## src/rtl/elastic_pipe_reg_pkg.sv

```systemverilog
// elastic_pipe_reg_pkg: shared defaults and count-width helper for the elastic pipeline
package elastic_pipe_reg_pkg;

    localparam int DEF_WIDTH = 8;
    localparam int DEF_DEPTH = 4;

    function automatic int clog2_plus1(input int depth);
        return $clog2(depth + 1);
    endfunction

endpackage

```

## src/rtl/elastic_pipe_stage.sv

```systemverilog
// elastic_pipe_stage: one data/valid register pair that loads on advance and holds otherwise
module elastic_pipe_stage
    import elastic_pipe_reg_pkg::*;
#(
    parameter int               WIDTH      = DEF_WIDTH,
    parameter logic [WIDTH-1:0] RESET_DATA = '0
) (
    input  logic             clk,
    input  logic             rst,
    input  logic             flush,
    input  logic             adv,
    input  logic             in_valid,
    input  logic [WIDTH-1:0] in_data,
    output logic             valid,
    output logic [WIDTH-1:0] data
);

    logic             valid_q, valid_d;
    logic [WIDTH-1:0] data_q, data_d;

    // data only moves with a real word, so bubbles never toggle the data register
    always_comb begin
        valid_d = flush ? 1'b0 : adv ? in_valid : valid_q;
        data_d  = flush ? RESET_DATA : (adv && in_valid) ? in_data : data_q;
    end

    // stage state register, reset takes priority over everything
    always_ff @(posedge clk) begin
        if (rst) begin
            valid_q <= 1'b0;
            data_q  <= RESET_DATA;
        end else begin
            valid_q <= valid_d;
            data_q  <= data_d;
        end
    end

    assign valid = valid_q;
    assign data  = data_q;

endmodule

```

## src/rtl/elastic_pipe_reg.sv

```systemverilog
// elastic_pipe_reg: DEPTH-stage elastic register pipeline with bubble-collapsing backpressure
module elastic_pipe_reg
    import elastic_pipe_reg_pkg::*;
#(
    parameter int               WIDTH      = DEF_WIDTH,
    parameter int               DEPTH      = DEF_DEPTH,
    parameter logic [WIDTH-1:0] RESET_DATA = '0
) (
    input  logic                              clk,
    input  logic                              rst,
    input  logic                              flush,
    input  logic                              in_valid,
    input  logic [WIDTH-1:0]                  in_data,
    output logic                              in_ready,
    output logic                              out_valid,
    output logic [WIDTH-1:0]                  out_data,
    input  logic                              out_ready,
    output logic [clog2_plus1(DEPTH)-1:0]     count
);

    localparam int CW = clog2_plus1(DEPTH);

    logic [DEPTH-1:0] valid, adv;
    logic [WIDTH-1:0] data [DEPTH];

    // ready chain from the output back: an empty stage or an advancing successor lets a stage move
    always_comb begin
        adv[DEPTH-1] = ~valid[DEPTH-1] | out_ready;
        for (int i = DEPTH - 2; i >= 0; i--) adv[i] = ~valid[i] | adv[i+1];
    end

    assign in_ready  = adv[0] & ~flush;
    assign out_valid = valid[DEPTH-1];
    assign out_data  = data[DEPTH-1];

    for (genvar g = 0; g < DEPTH; g++) begin : g_stage
        logic             v_in;
        logic [WIDTH-1:0] d_in;
        if (g == 0) begin : g_head
            assign v_in = in_valid & in_ready;
            assign d_in = in_data;
        end else begin : g_body
            assign v_in = valid[g-1];
            assign d_in = data[g-1];
        end
        elastic_pipe_stage #(
            .WIDTH      (WIDTH),
            .RESET_DATA (RESET_DATA)
        ) u_stage (
            .clk      (clk),
            .rst      (rst),
            .flush    (flush),
            .adv      (adv[g]),
            .in_valid (v_in),
            .in_data  (d_in),
            .valid    (valid[g]),
            .data     (data[g])
        );
    end

    // occupancy is the popcount of the stage valid bits
    always_comb begin
        count = '0;
        for (int i = 0; i < DEPTH; i++) count = count + CW'(valid[i]);
    end

endmodule
```

## config.mk

```make
export PLATFORM = ihp-sg13g2
export DESIGN_NAME = elastic_pipe_reg
export DESIGN_NICKNAME = d
export VERILOG_FILES = /design/src/rtl/elastic_pipe_reg_pkg.sv /design/src/rtl/elastic_pipe_stage.sv /design/src/rtl/elastic_pipe_reg.sv
export SDC_FILE = /design/constraint.sdc
export NUM_CORES = 1
export LEC_CHECK = 0
export ABC_AREA = 1
export ABC_CLOCK_PERIOD_IN_PS = 1000
export BUFFER_PORTS_ARGS = -buffer_cell sg13g2_buf_2
export CORE_MARGIN = 20
export CORE_UTILIZATION = 56
export CTS_BUF_LIST = sg13g2_buf_16
export CTS_CLUSTER_DIAMETER = 30
export CTS_CLUSTER_SIZE = 6
export DETAILED_ROUTE_END_ITERATION = 8
export PLACE_DENSITY = 0.82
export SETUP_SLACK_MARGIN = 0.2
export SYNTH_ARGS = -nofsm -noshare
export SYNTH_HDL_FRONTEND = slang
export SYNTH_SLANG_ARGS = --single-unit
```

## constraint.sdc

```tcl
create_clock -name clk -period 1 [get_ports clk]
set_input_delay 0.05 -clock clk [delete_from_list [all_inputs] [get_ports clk]]
set_output_delay 0.05 -clock clk [all_outputs]
set_load 0.02 [all_outputs]
```

==> results of run 1 <==
## cells in the final DEF (no fill, tap or decap), drive strengths merged
cell,synthesis,final
buf,9,91
inv,39,46
tiehi,1,36
dfrbpq,36,36
a21oi,30,30
o21ai,24,24
nand2,16,16
nand4,9,9
nand2b,8,8
nor2b,8,8
nor2,3,3
nand3,2,2
xnor2,2,2
and2,1,1
## per-layer routing
metal,global-route usage,share of wire,up-vias,routed length [µm]
Metal1,-,-,841,-
Metal2,0.2193,0.48,880,4206
Metal3,0.1001,0.39,132,3357
Metal4,0.008712,0.13,4,1105
Metal5,0,0.0042,-,37
## cells by family (layout without fill, tap and decap cells)
logic type      count (synthesis)  count (layout)
compound gates                 54              54
buf+inv                        48             137
simple gates                   47              47
flops                          36              36
xor+xnor                        2               2
other cells                     1              36
## sequential cells by signal, summed over array words and instances, names as in the netlist
name / cells
g_stage.u_stage.data: 32
g_stage.u_stage.valid: 4
## final timing paths
check / start / end / slack, ps / cells past startpoint
max: g_stage[3].u_stage.valid / g_stage[0].u_stage.data[0] / -180 / 9
min: rst / g_stage[2].u_stage.data[3] / 140 / 4
max reg2reg: g_stage[3].u_stage.valid / g_stage[0].u_stage.data[0] / -180 / 9
min reg2reg: g_stage[3].u_stage.data[1] / g_stage[3].u_stage.data[1] / 300 / 2
## worst max-delay path, cell delays in order, from the launching register on
cell             delay [ps]
sg13g2_dfrbpq_2         210
sg13g2_inv_4             40
sg13g2_nor2_2           100
sg13g2_nand4_1          180
sg13g2_buf_1            120
sg13g2_buf_1             70
sg13g2_nand3_1           70
sg13g2_buf_8            110
sg13g2_nand2b_1          80
sg13g2_nor2b_1           90
## synth_stat cells, drive strengths merged (2+ instances only)
master / instances / area, µm²
xnor2: 2 / 29.03
nand2: 16 / 127.0
buf: 9 / 110.7
nand2b: 8 / 72.58
inv: 39 / 217.7
nor2b: 8 / 72.58
nor2: 3 / 29.03
nand3: 2 / 18.14
nand4: 9 / 97.98
a21oi: 30 / 277.6
dfrbpq: 36 / 1764
o21ai: 24 / 217.7
## through the flow
stage	instance area, µm²	setup WS [ps]	cells	util
floorplan	3315	136.5	223	-
global placement	3609	86.35	256	0.7222
detailed placement	3609	31.25	256	0.7222
CTS	4329	-8.977	295	0.8664
global route	4529	-258.6	312	0.9063
finish	4529	-182.3	312	0.9063
## power by group through the flow
stage | combinational, mW | sequential [mW] | clock [mW]
floorplan | 0.0879 | 1.99 | 0
global placement | 0.123 | 1.99 | 0
detailed placement | 0.125 | 2.00 | 0
CTS | 0.138 | 1.98 | 1.84
global route | 0.182 | 1.98 | 1.97
finish | 0.167 | 1.98 | 1.90
## layout make-up
class | count | area, µm² | share of cell area
multi-input combinational | 103 | 988.8 | 0.2183
inverter | 39 | 223.2 | 0.04928
clock inverter | 7 | 38.10 | 0.008413
sequential | 36 | 1767 | 0.3902
clock buffer | 9 | 408.2 | 0.09014
timing repair buffer | 82 | 841.9 | 0.1859
tie | 36 | 261.3 | 0.05769
## timing repair
item / in CTS / in global routing
resized for setup: 19 / 16
endpoints found under the hold margin: 0 / 0
endpoints found under the setup margin: 35 / 38
setup buffers: 23 / 17
pin swaps: 8 / 7
==> summary.txt, run 1 <==
Detailed routing
  • Final wirelength: 8707 µm
  • Post-route DRC: 0
  • Routed via count: 1857
  • Number of DRC markers after the initial detailed-route iteration: 231
  • Wirelength per Cell: 27.91 µm
  • Detail Route Antenna Nets: 0
  • Via density per instance: 5.952
  • DRT Pass-1 Iters: 4

Worst setup path
  • Arrival time at the worst endpoint: 1220 ps
  • Required time of the critical path: 1040 ps
  • Largest fanout on the critical path: 7
  • Category of the critical setup timing path: register to register
  • Launching element type of the critical path: register
  • Critical path capture point type: register

Cells and area
  • Area growth from synthesis to layout: 48.48%
  • Final net count: 320
  • Layout cell share with drive strength beyond 1: 0.2436
  • Filler cell count in the final layout: 113
  • Antenna cells: 0

STA
  • Unrepaired setup endpoints after global routing: yes
  • Clock Skews: 2.641 ps
  • Final Max Tran Viols: 0
  • Upper clock frequency limit: 845.8 MHz
  • PnR worst setup slack: -182.3 ps
  • Clock period minus final worst setup slack: 1182 ps
  • Number of max-fanout violations in the final report: 0
  • Fraction of the cycle the final worst path needs: 1.182
  • Worst hold margin: 143.1 ps
  • Total Negative Setup Slacks: -2379 ps
  • Hold Violations, Final: 0
  • Slew at the pin closest to its max-slew limit: 181.2 ps
  • Rel. slew slack: 0.9277
  • Number of setup violations in the final report: 33

Synthesis
  • Post-Synthesis Mean Instance Area: 16.22 µm²
  • Portion of the post-synthesis area used by sequential elements: 0.5782
  • Post-synth cell types: 21
  • Area share of xor/xnor cells in the synthesized design: 0.009518
  • Main flop type after synthesis: sg13g2_dfrbpq_1
  • Post-Synthesis Cells: 188
  • Post-synthesis share of cell area spent on and, or, nand and nor gates: 0.1398
  • Largest family of logic cells by synthesized area: compound AO/OA/AOI/OAI gates
  • Count of synthesis-stage warnings from yosys: 1
  • Synth Register Bits: 36
  • Compound-Gate Fraction of Synth Area: 0.1624
  • Multiplexer share of the synthesized area: 0
  • Summed instance area of the synthesized netlist: 0.003050 mm²

Power
  • Clock network power share: 0.469
  • Power Total: 4.046 mW
  • Relative contribution of combinational cells to total power: 0.041
  • Sequential group share of total power: 0.490
  • Worst ir drop on vdd: 5.947 mV
  • Proportion of total power due to net switching: 0.1669
  • Lkg Pwr: 76.57 nW
  • Power Dens Cells: 893.4 mW/mm²
  • Internal Power: 3.371 mW
  • Sw Pwr: 675.3 µW

Clock tree
  • TritonCTS clock tree: built
  • Total of hold buffers inserted after clock tree synthesis: 0
  • Cell at the root of the clock tree: sg13g2_buf_16
  • Clock network latency to the later pin of the worst-skew pair: 160 ps
  • Sink count of the clock tree: 36
  • Maximum number of buffers from clock root to sink: 2
  • Clock buffer count from CTS: 9
  • Clock transition at the registers of the reported paths: 20 ps
  • H-tree levels: 3

Floorplanning
  • Die Y: 113.8 µm
  • Core Region: 0.004997 mm²
  • Tapcells inserted: 0
  • # rows: 18
  • DIE AREA: 0.01295 mm²
  • Die width: 113.8 µm
  • # IOs: 26
  • Initial standard-cell utilization of the core: 0.6104

GRT
  • Number of antenna violations at the first check in global routing: 0
  • Overall Global Routing Usage: 0.07782
  • Number of global-route vias before repair: 1597
  • GRT Residual Overflow: 0
  • Pin count of the biggest net entering global routing: 9
  • Global-route wire length before repair: 10570 µm

Outcome
  • Result of the run: complete, but fails checks
  • Violated checks: negative setup slack

Job
  • Number of violations of the max-capacitance limit: 0

Placement
  • Post-detailed-placement half-perimeter wirelength: 3513 µm
  • Input/output buffers: 25
  • Routability-driven placement congestion ratio: 0.5336

Worst hold path
  • Hold Path Class: input port to register
No activity file was read; power rests on OpenSTA's default activity.
==> run 2, diff against run 1 <==
--- a/config.mk
+++ b/config.mk
@@ -8,8 +8,10 @@
 export ABC_AREA = 1
 export ABC_CLOCK_PERIOD_IN_PS = 1000
 export BUFFER_PORTS_ARGS = -buffer_cell sg13g2_buf_2
+export CELL_PAD_IN_SITES_DETAIL_PLACEMENT = 0
+export CELL_PAD_IN_SITES_GLOBAL_PLACEMENT = 1
 export CORE_MARGIN = 20
-export CORE_UTILIZATION = 56
+export CORE_UTILIZATION = 45
 export CTS_BUF_LIST = sg13g2_buf_16
 export CTS_CLUSTER_DIAMETER = 30
 export CTS_CLUSTER_SIZE = 6
==> run 2 against run 1 <==
  * The run now ends clean
  * Routed wire length is 41% lower
  * Highest routed layer is now Metal4
  * Utilization decreased by 22 points
  * Power down 2.7%
  * Maximum frequency is 19% higher
  * Largest power group unchanged
==> summary.txt, run 2 (same netlist as run 1, synthesis figures left out) <==
GRT
  • Number of global-route vias before repair: 1403 (-12%)
  • GRT Residual Overflow: 0 (unchanged)
  • Pin count of the biggest net entering global routing: 9 (unchanged)
  • Number of antenna violations at the first check in global routing: 0 (unchanged)
  • Global-route wire length before repair: 7869 µm (-26%)
  • Overall Global Routing Usage: 0.04960 (-0.02823)

STA
  • Number of max-fanout violations in the final report: 0 (unchanged)
  • Total Negative Setup Slacks: 0 ps (+2379 ps)
  • Number of setup violations in the final report: 0 (-100%)
  • Slew at the pin closest to its max-slew limit: 156.0 ps (-25.16 ps)
  • Final Max Tran Viols: 0 (unchanged)
  • Clock period minus final worst setup slack: 991.4 ps (-191.0 ps)
  • Clock Skews: 3.487 ps (+0.8459 ps)
  • Unrepaired setup endpoints after global routing: yes
  • Rel. slew slack: 0.9378 (+0.01004)
  • Hold Violations, Final: 0 (unchanged)
  • Fraction of the cycle the final worst path needs: 0.9914 (-0.1910)
  • Upper clock frequency limit: 1009 MHz (+19%)

Worst setup path
  • Required time of the critical path: 1030 ps (about the same)
  • Critical R2R Launch: g_stage[3].u_stage.valid
  • Critical path's top delay family: simple AND/OR/NAND/NOR gates
  • Arrival time at the worst endpoint: 1030 ps (-190 ps)
  • Largest fanout on the critical path: 6 (-1)
  • Critical path capture point type: register
  • Most frequent cell on the critical path: sg13g2_buf_2
  • Cell with the largest stage delay on the worst path: sg13g2_dfrbpq_2
  • Slowest stage delay, CP: 210 ps (about the same)
  • Category of the critical setup timing path: register to register
  • Cells along the critical path: inv_4, nor2_2, buf_2, nand3_1, nand2_2, buf_2, o21ai_1, a21oi_1
  • Launching element type of the critical path: register
  • CP Launch Point: g_stage[3].u_stage.valid
  • Register-to-register setup slack: 9 ps (+190 ps)
  • Worst Path Buf+Inv: 3 (-1)

Floorplanning
  • Die width: 122.3 µm (+7.5%)
  • Initial standard-cell utilization of the core: 0.4681 (-0.1423)
  • DIE AREA: 0.01496 mm² (+16%)
  • Tapcells inserted: 0 (unchanged)
  • Die Y: 122.3 µm (+7.5%)
  • Core Region: 0.006516 mm² (+30%)
  • # rows: 21 (+3)
  • # IOs: 26 (unchanged)

Power
  • Power Total: 3.936 mW (-2.7%)
  • Worst ir drop on vdd: 12.67 mV (+110%)
  • Power Dens Cells: 877.3 mW/mm² (-1.8%)
  • Lkg Pwr: 159.9 nW (+110%)

Placement
  • Input/output buffers: 25 (unchanged)
  • Routability-driven placement congestion ratio: 0.5084 (-4.7%)
  • Placed standard-cell area: 0.003620 mm² (+0.30%)
  • Post-detailed-placement half-perimeter wirelength: 3242 µm (-7.7%)
  • Post-Place Cells: 256 (unchanged)

Job
  • Number of violations of the max-capacitance limit: 0 (unchanged)

Cells and area
  • Layout cell share with drive strength beyond 1: 0.2323 (-0.01133)
  • Leading cell type in the layout, fill and taps excluded: sg13g2_inv_1
  • Most frequent cells in the layout: 43 x sg13g2_inv_1, 36 x sg13g2_tiehi, 36 x sg13g2_buf_1
  • Finished layout cell area: 0.004487 mm² (-0.92%)
  • Filler cell count in the final layout: 303 (+170%)
  • Area growth from synthesis to layout: 47.11%
  • Antenna cells: 0 (unchanged)
  • Non-Filler Instances: 310 (-0.64%)
  • Final net count: 318 (-0.63%)
  • Number of flip-flops under the largest register name: 32 (unchanged)

Detailed routing
  • Post-route DRC: 0 (unchanged)
  • Routed via count: 1417 (-24%)
  • Final wirelength: 5172 µm (-41%)
  • Detail Route Antenna Nets: 0 (unchanged)
  • Number of DRC markers after the initial detailed-route iteration: 96 (-58%)
  • Via density per instance: 4.571 (-23%)
  • DRT Pass-1 Iters: 4 (unchanged)
  • Wirelength per Cell: 16.68 µm (-40%)

Clock tree
  • Sink count of the clock tree: 36 (unchanged)
  • Maximum number of buffers from clock root to sink: 2 (unchanged)
  • Clock transition at the registers of the reported paths: 20 ps (about the same)
  • Cell at the root of the clock tree: sg13g2_buf_16
  • Clock buffer count from CTS: 9 (unchanged)
  • H-tree levels: 3 (unchanged)
  • TritonCTS clock tree: built
  • Clock network latency to the later pin of the worst-skew pair: 160 ps (about the same)

Worst hold path
  • Hold path startpoint: rst
  • Hold Path Class: input port to register

Outcome
  • Result of the run: finished clean
-- run 2: cell count changes in the layout (fill, tap and decap cells not counted) --
cell,change
sg13g2_a21oi_1,+1
sg13g2_a21oi_2,-1
sg13g2_buf_1,+2
sg13g2_buf_2,-3
sg13g2_buf_4,+1
sg13g2_buf_8,-2
sg13g2_inv_1,-1
sg13g2_inv_2,+1
sg13g2_inv_4,-1
sg13g2_inv_8,+1
-- run 2: per-stage QoR --
| stage | setup slack (ps) | hold WS, ps | utilization |
|---|---|---|---|
| 2_1_floorplan | 136.5 | 180.2 | - |
| 3_3_place_gp | 54.31 | 273.1 | 0.5556 |
| 3_5_place_dp | -20.17 | 274.4 | 0.5556 |
| 4_1_cts | 11.14 | 102.1 | 0.6600 |
| 5_1_grt | -68.92 | 123.8 | 0.6887 |
| 6_report | 8.613 | 110.1 | 0.6887 |
-- run 2: layout make-up --
class | count | area (µm²) | area share
clock inverter | 7 | 38.10 | 0.008492
tie | 36 | 261.3 | 0.05823
sequential | 36 | 1767 | 0.3939
inverter | 39 | 232.2 | 0.05176
multi-input combinational | 103 | 983.4 | 0.2192
timing repair buffer | 80 | 796.5 | 0.1775
clock buffer | 9 | 408.2 | 0.09098
-- run 2: path summary, 6_finish.rpt --
kind	end	cells past startpoint
min	g_stage[2].u_stage.data[3]	4
min reg2reg	g_stage[3].u_stage.data[2]	2
max reg2reg	g_stage[1].u_stage.data[4]	8
max	g_stage[1].u_stage.data[4]	8
-- run 2: repair_timing --
item	in CTS	in global routing
setup endpoints to repair	32	39
hold buffers	0	0
setup buffers	27	11
hold endpoints to repair	0	0
pin swaps	5	6
resized for setup	7	17
-- run 2: report_power, final --
group	internal [mW]	switching (mW)
Clock	1.33	0.488
Sequential	1.98	0.00606
Combinational	0.0642	0.0761
-- run 2: worst register-to-register path: cells and delay by family, from the launching register on --
family / cells / stage delay [ps]
AND/OR/NAND/NOR: 3 / 280
flip-flops: 1 / 210
buffers and inverters: 3 / 240
AO/OA/AOI/OAI: 2 / 130
-- run 2: metal layers --
metal	global-route usage	share of wire	wire length, µm	vias up
Metal5	0	0	0	-
Metal4	0.001298	0.033	173	0
Metal3	0.07324	0.40	2068	29
Metal2	0.1311	0.57	2929	556
Metal1	-	-	-	832
==> run 3, diff against run 2 <==
--- a/config.mk
+++ b/config.mk
@@ -6,17 +6,17 @@
 export NUM_CORES = 1
 export LEC_CHECK = 0
 export ABC_AREA = 1
-export ABC_CLOCK_PERIOD_IN_PS = 1000
+export ABC_CLOCK_PERIOD_IN_PS = 1200
 export BUFFER_PORTS_ARGS = -buffer_cell sg13g2_buf_2
 export CELL_PAD_IN_SITES_DETAIL_PLACEMENT = 0
 export CELL_PAD_IN_SITES_GLOBAL_PLACEMENT = 1
 export CORE_MARGIN = 20
-export CORE_UTILIZATION = 45
+export CORE_UTILIZATION = 48
 export CTS_BUF_LIST = sg13g2_buf_16
 export CTS_CLUSTER_DIAMETER = 30
 export CTS_CLUSTER_SIZE = 6
 export DETAILED_ROUTE_END_ITERATION = 8
-export PLACE_DENSITY = 0.82
+export PLACE_DENSITY = 0.87
 export SETUP_SLACK_MARGIN = 0.2
 export SYNTH_ARGS = -nofsm -noshare
 export SYNTH_HDL_FRONTEND = slang
==> constraint.sdc (replaced) <==
create_clock -name clk -period 1.2 [get_ports clk]
set_input_delay 0.06 -clock clk [delete_from_list [all_inputs] [get_ports clk]]
set_output_delay 0.06 -clock clk [all_outputs]
set_load 0.02 [all_outputs]
==> run 3 against run 2 <==
  * Clock power shrank 18%
  * Worst hold slack gained 26 ps
  * Sequential share of layout area grew 2.0 points
  * Via count shrank 1.9%
  * Largest power group unchanged
  * First-iteration DRC count shrank 47%
  * Die area shrank 4.2%
  * Sequential power shrank 17%
==> summary.txt, run 3 (same netlist as run 1, synthesis figures left out) <==
Outcome
  • Result of the run: finished clean

Floorplanning
  • Tapcells inserted: 0 (unchanged)
  • # IOs: 26 (unchanged)
  • Die width: 119.7 µm (-2.1%)
  • Die Y: 119.7 µm (-2.1%)
  • Core Region: 0.005988 mm² (-8.1%)
  • # rows: 20 (-4.8%)
  • Initial standard-cell utilization of the core: 0.5094 (+0.04128)
  • DIE AREA: 0.01433 mm² (-4.2%)

Detailed routing
  • Total length of routed Metal3 wires: 1964 µm (-5.0%)
  • Post-route DRC: 0 (unchanged)
  • Routed length on Metal4: 105 µm (-39%)
  • Final wirelength: 4760 µm (-8.0%)
  • DRT Pass-1 Iters: 4 (unchanged)
  • Via density per instance: 4.712 (+3.1%)
  • Detail Route Antenna Nets: 0 (unchanged)
  • Metal2 layer wirelength in the final routing: 2691 µm (-8.1%)
  • Wirelength per Cell: 16.14 µm (-3.3%)
  • Number of DRC markers after the initial detailed-route iteration: 51 (-47%)
  • Routed via count: 1390 (-1.9%)

Worst setup path
  • Category of the critical setup timing path: register to register
  • Arrival time at the worst endpoint: 1080 ps (+50 ps)
  • Largest fanout on the critical path: 5 (-1)
  • Required time of the critical path: 1240 ps (+210 ps)
  • Launching element type of the critical path: register
  • Critical path capture point type: register

Cells and area
  • Final net count: 306 (-3.8%)
  • Number of flip-flops under the largest register name: 32 (unchanged)
  • Area growth from synthesis to layout: 40.10%
  • Filler cell count in the final layout: 273 (-9.9%)
  • Antenna cells: 0 (unchanged)
  • Finished layout cell area: 0.004273 mm² (-4.8%)
  • Layout cell share with drive strength beyond 1: 0.1932 (-0.03904)
  • Most frequent cells in the layout: 42 x sg13g2_inv_1, 36 x sg13g2_tiehi, 33 x sg13g2_dfrbpq_1
  • Non-Filler Instances: 295 (-4.8%)
  • Leading cell type in the layout, fill and taps excluded: sg13g2_inv_1

STA
  • Number of setup violations in the final report: 0 (unchanged)
  • Unrepaired setup endpoints after global routing: yes
  • Final Max Tran Viols: 0 (unchanged)
  • Clock Skews: 2.214 ps (-1.274 ps)
  • Upper clock frequency limit: 963.7 MHz (-4.5%)
  • Fraction of the cycle the final worst path needs: 0.8647 (-0.1266)
  • Rel. slew slack: 0.9354 (-0.002356)
  • Slew at the pin closest to its max-slew limit: 161.9 ps (+5.908 ps)
  • Total Negative Setup Slacks: 0 ps (unchanged)
  • Hold Violations, Final: 0 (unchanged)
  • Number of max-fanout violations in the final report: 0 (unchanged)
  • Clock period minus final worst setup slack: 1038 ps (+46.31 ps)

Clock tree
  • TritonCTS clock tree: built
  • Maximum number of buffers from clock root to sink: 2 (unchanged)
  • Cell at the root of the clock tree: sg13g2_buf_16
  • Clock transition at the registers of the reported paths: 20 ps (about the same)
  • Clock network latency to the later pin of the worst-skew pair: 160 ps (about the same)
  • Sink count of the clock tree: 36 (unchanged)
  • H-tree levels: 3 (unchanged)
  • Total of hold buffers inserted after clock tree synthesis: 0 (unchanged)
  • Clock buffer count from CTS: 9 (unchanged)

GRT
  • Global-route wire length before repair: 7495 µm (-4.8%)
  • Overall Global Routing Usage: 0.04776 (-0.001835)
  • GRT Residual Overflow: 0 (unchanged)
  • Number of global-route vias before repair: 1314 (-6.3%)
  • Number of antenna violations at the first check in global routing: 0 (unchanged)
  • Pin count of the biggest net entering global routing: 9 (unchanged)

Power
  • Worst ir drop on vdd: 7.076 mV (-44%)
  • Lkg Pwr: 138.4 nW (-13%)
  • Power Dens Cells: 762.3 mW/mm² (-13%)

Placement
  • Placed standard-cell area: 0.003553 mm² (-1.9%)
  • Post-Place Cells: 257 (+0.39%)
  • Input/output buffers: 25 (unchanged)
  • Post-detailed-placement half-perimeter wirelength: 3343 µm (+3.1%)
  • Routability-driven placement congestion ratio: 0.5051 (-0.65%)

Worst hold path
  • Hold Path Class: input port to register

Job
  • Number of violations of the max-capacitance limit: 0 (unchanged)
## run 3: timing repair
action	4_1_cts	5_1_grt
resized for setup	5	16
cloned	0	0
setup buffers	8	17
pin swaps	1	3
endpoints found under the setup margin	9	28
## run 3: final cells by class
class / instances / area (µm²) / share of cell area
inverter: 39 / 217.7 / 0.05096
timing repair buffer: 68 / 640.5 / 0.1499
clock buffer: 9 / 408.2 / 0.09554
multi-input combinational: 103 / 954.4 / 0.2234
clock inverter: 4 / 21.77 / 0.005096
sequential: 36 / 1769 / 0.4140
tie: 36 / 261.3 / 0.06115
## run 3: final timing paths
kind / startpoint / to / slack, ps / cells after the start
setup / recovery: g_stage[3].u_stage.valid / g_stage[0].u_stage.data[0] / 160 / 9
hold / removal: rst / g_stage[0].u_stage.data[3] / 140 / 4
setup reg to reg: g_stage[3].u_stage.valid / g_stage[0].u_stage.data[0] / 160 / 9
hold reg to reg: g_stage[3].u_stage.data[7] / g_stage[3].u_stage.data[7] / 280 / 2
## run 3: where the power goes
group / internal, mW / switching [mW]
combinational: 0.0526 / 0.0629
sequential: 1.65 / 0.00549
clock: 1.10 / 0.392
## run 3: critical path: stages (launching register included)
cell             delay, ps
sg13g2_dfrbpq_2        200
sg13g2_inv_4            30
sg13g2_nor2_2           60
sg13g2_nand4_1         150
sg13g2_buf_1           110
sg13g2_nand3_1          50
sg13g2_buf_4           110
sg13g2_buf_4           100
sg13g2_nand2b_1         50
sg13g2_nor2b_1          70
## run 3: metal layers
metal,track usage,part of all wire,vias up
Metal5,0,0,-
Metal4,0,0.022,0
Metal3,0.07363,0.41,28
Metal2,0.1238,0.57,557
Metal1,-,-,805
## run 3: through the flow
step	hold slack (ps)	util	worst slack (ps)	power, mW
6_report	135.6	0.7136	162.3	3.257
5_1_grt	149.5	0.7136	80.47	3.352
3_5_place_dp	279.3	0.5933	174.1	1.763
3_3_place_gp	274.4	0.5933	235.4	1.762
2_1_floorplan	190.2	-	217.1	1.735
4_1_cts	131.8	0.6794	191.5	3.269
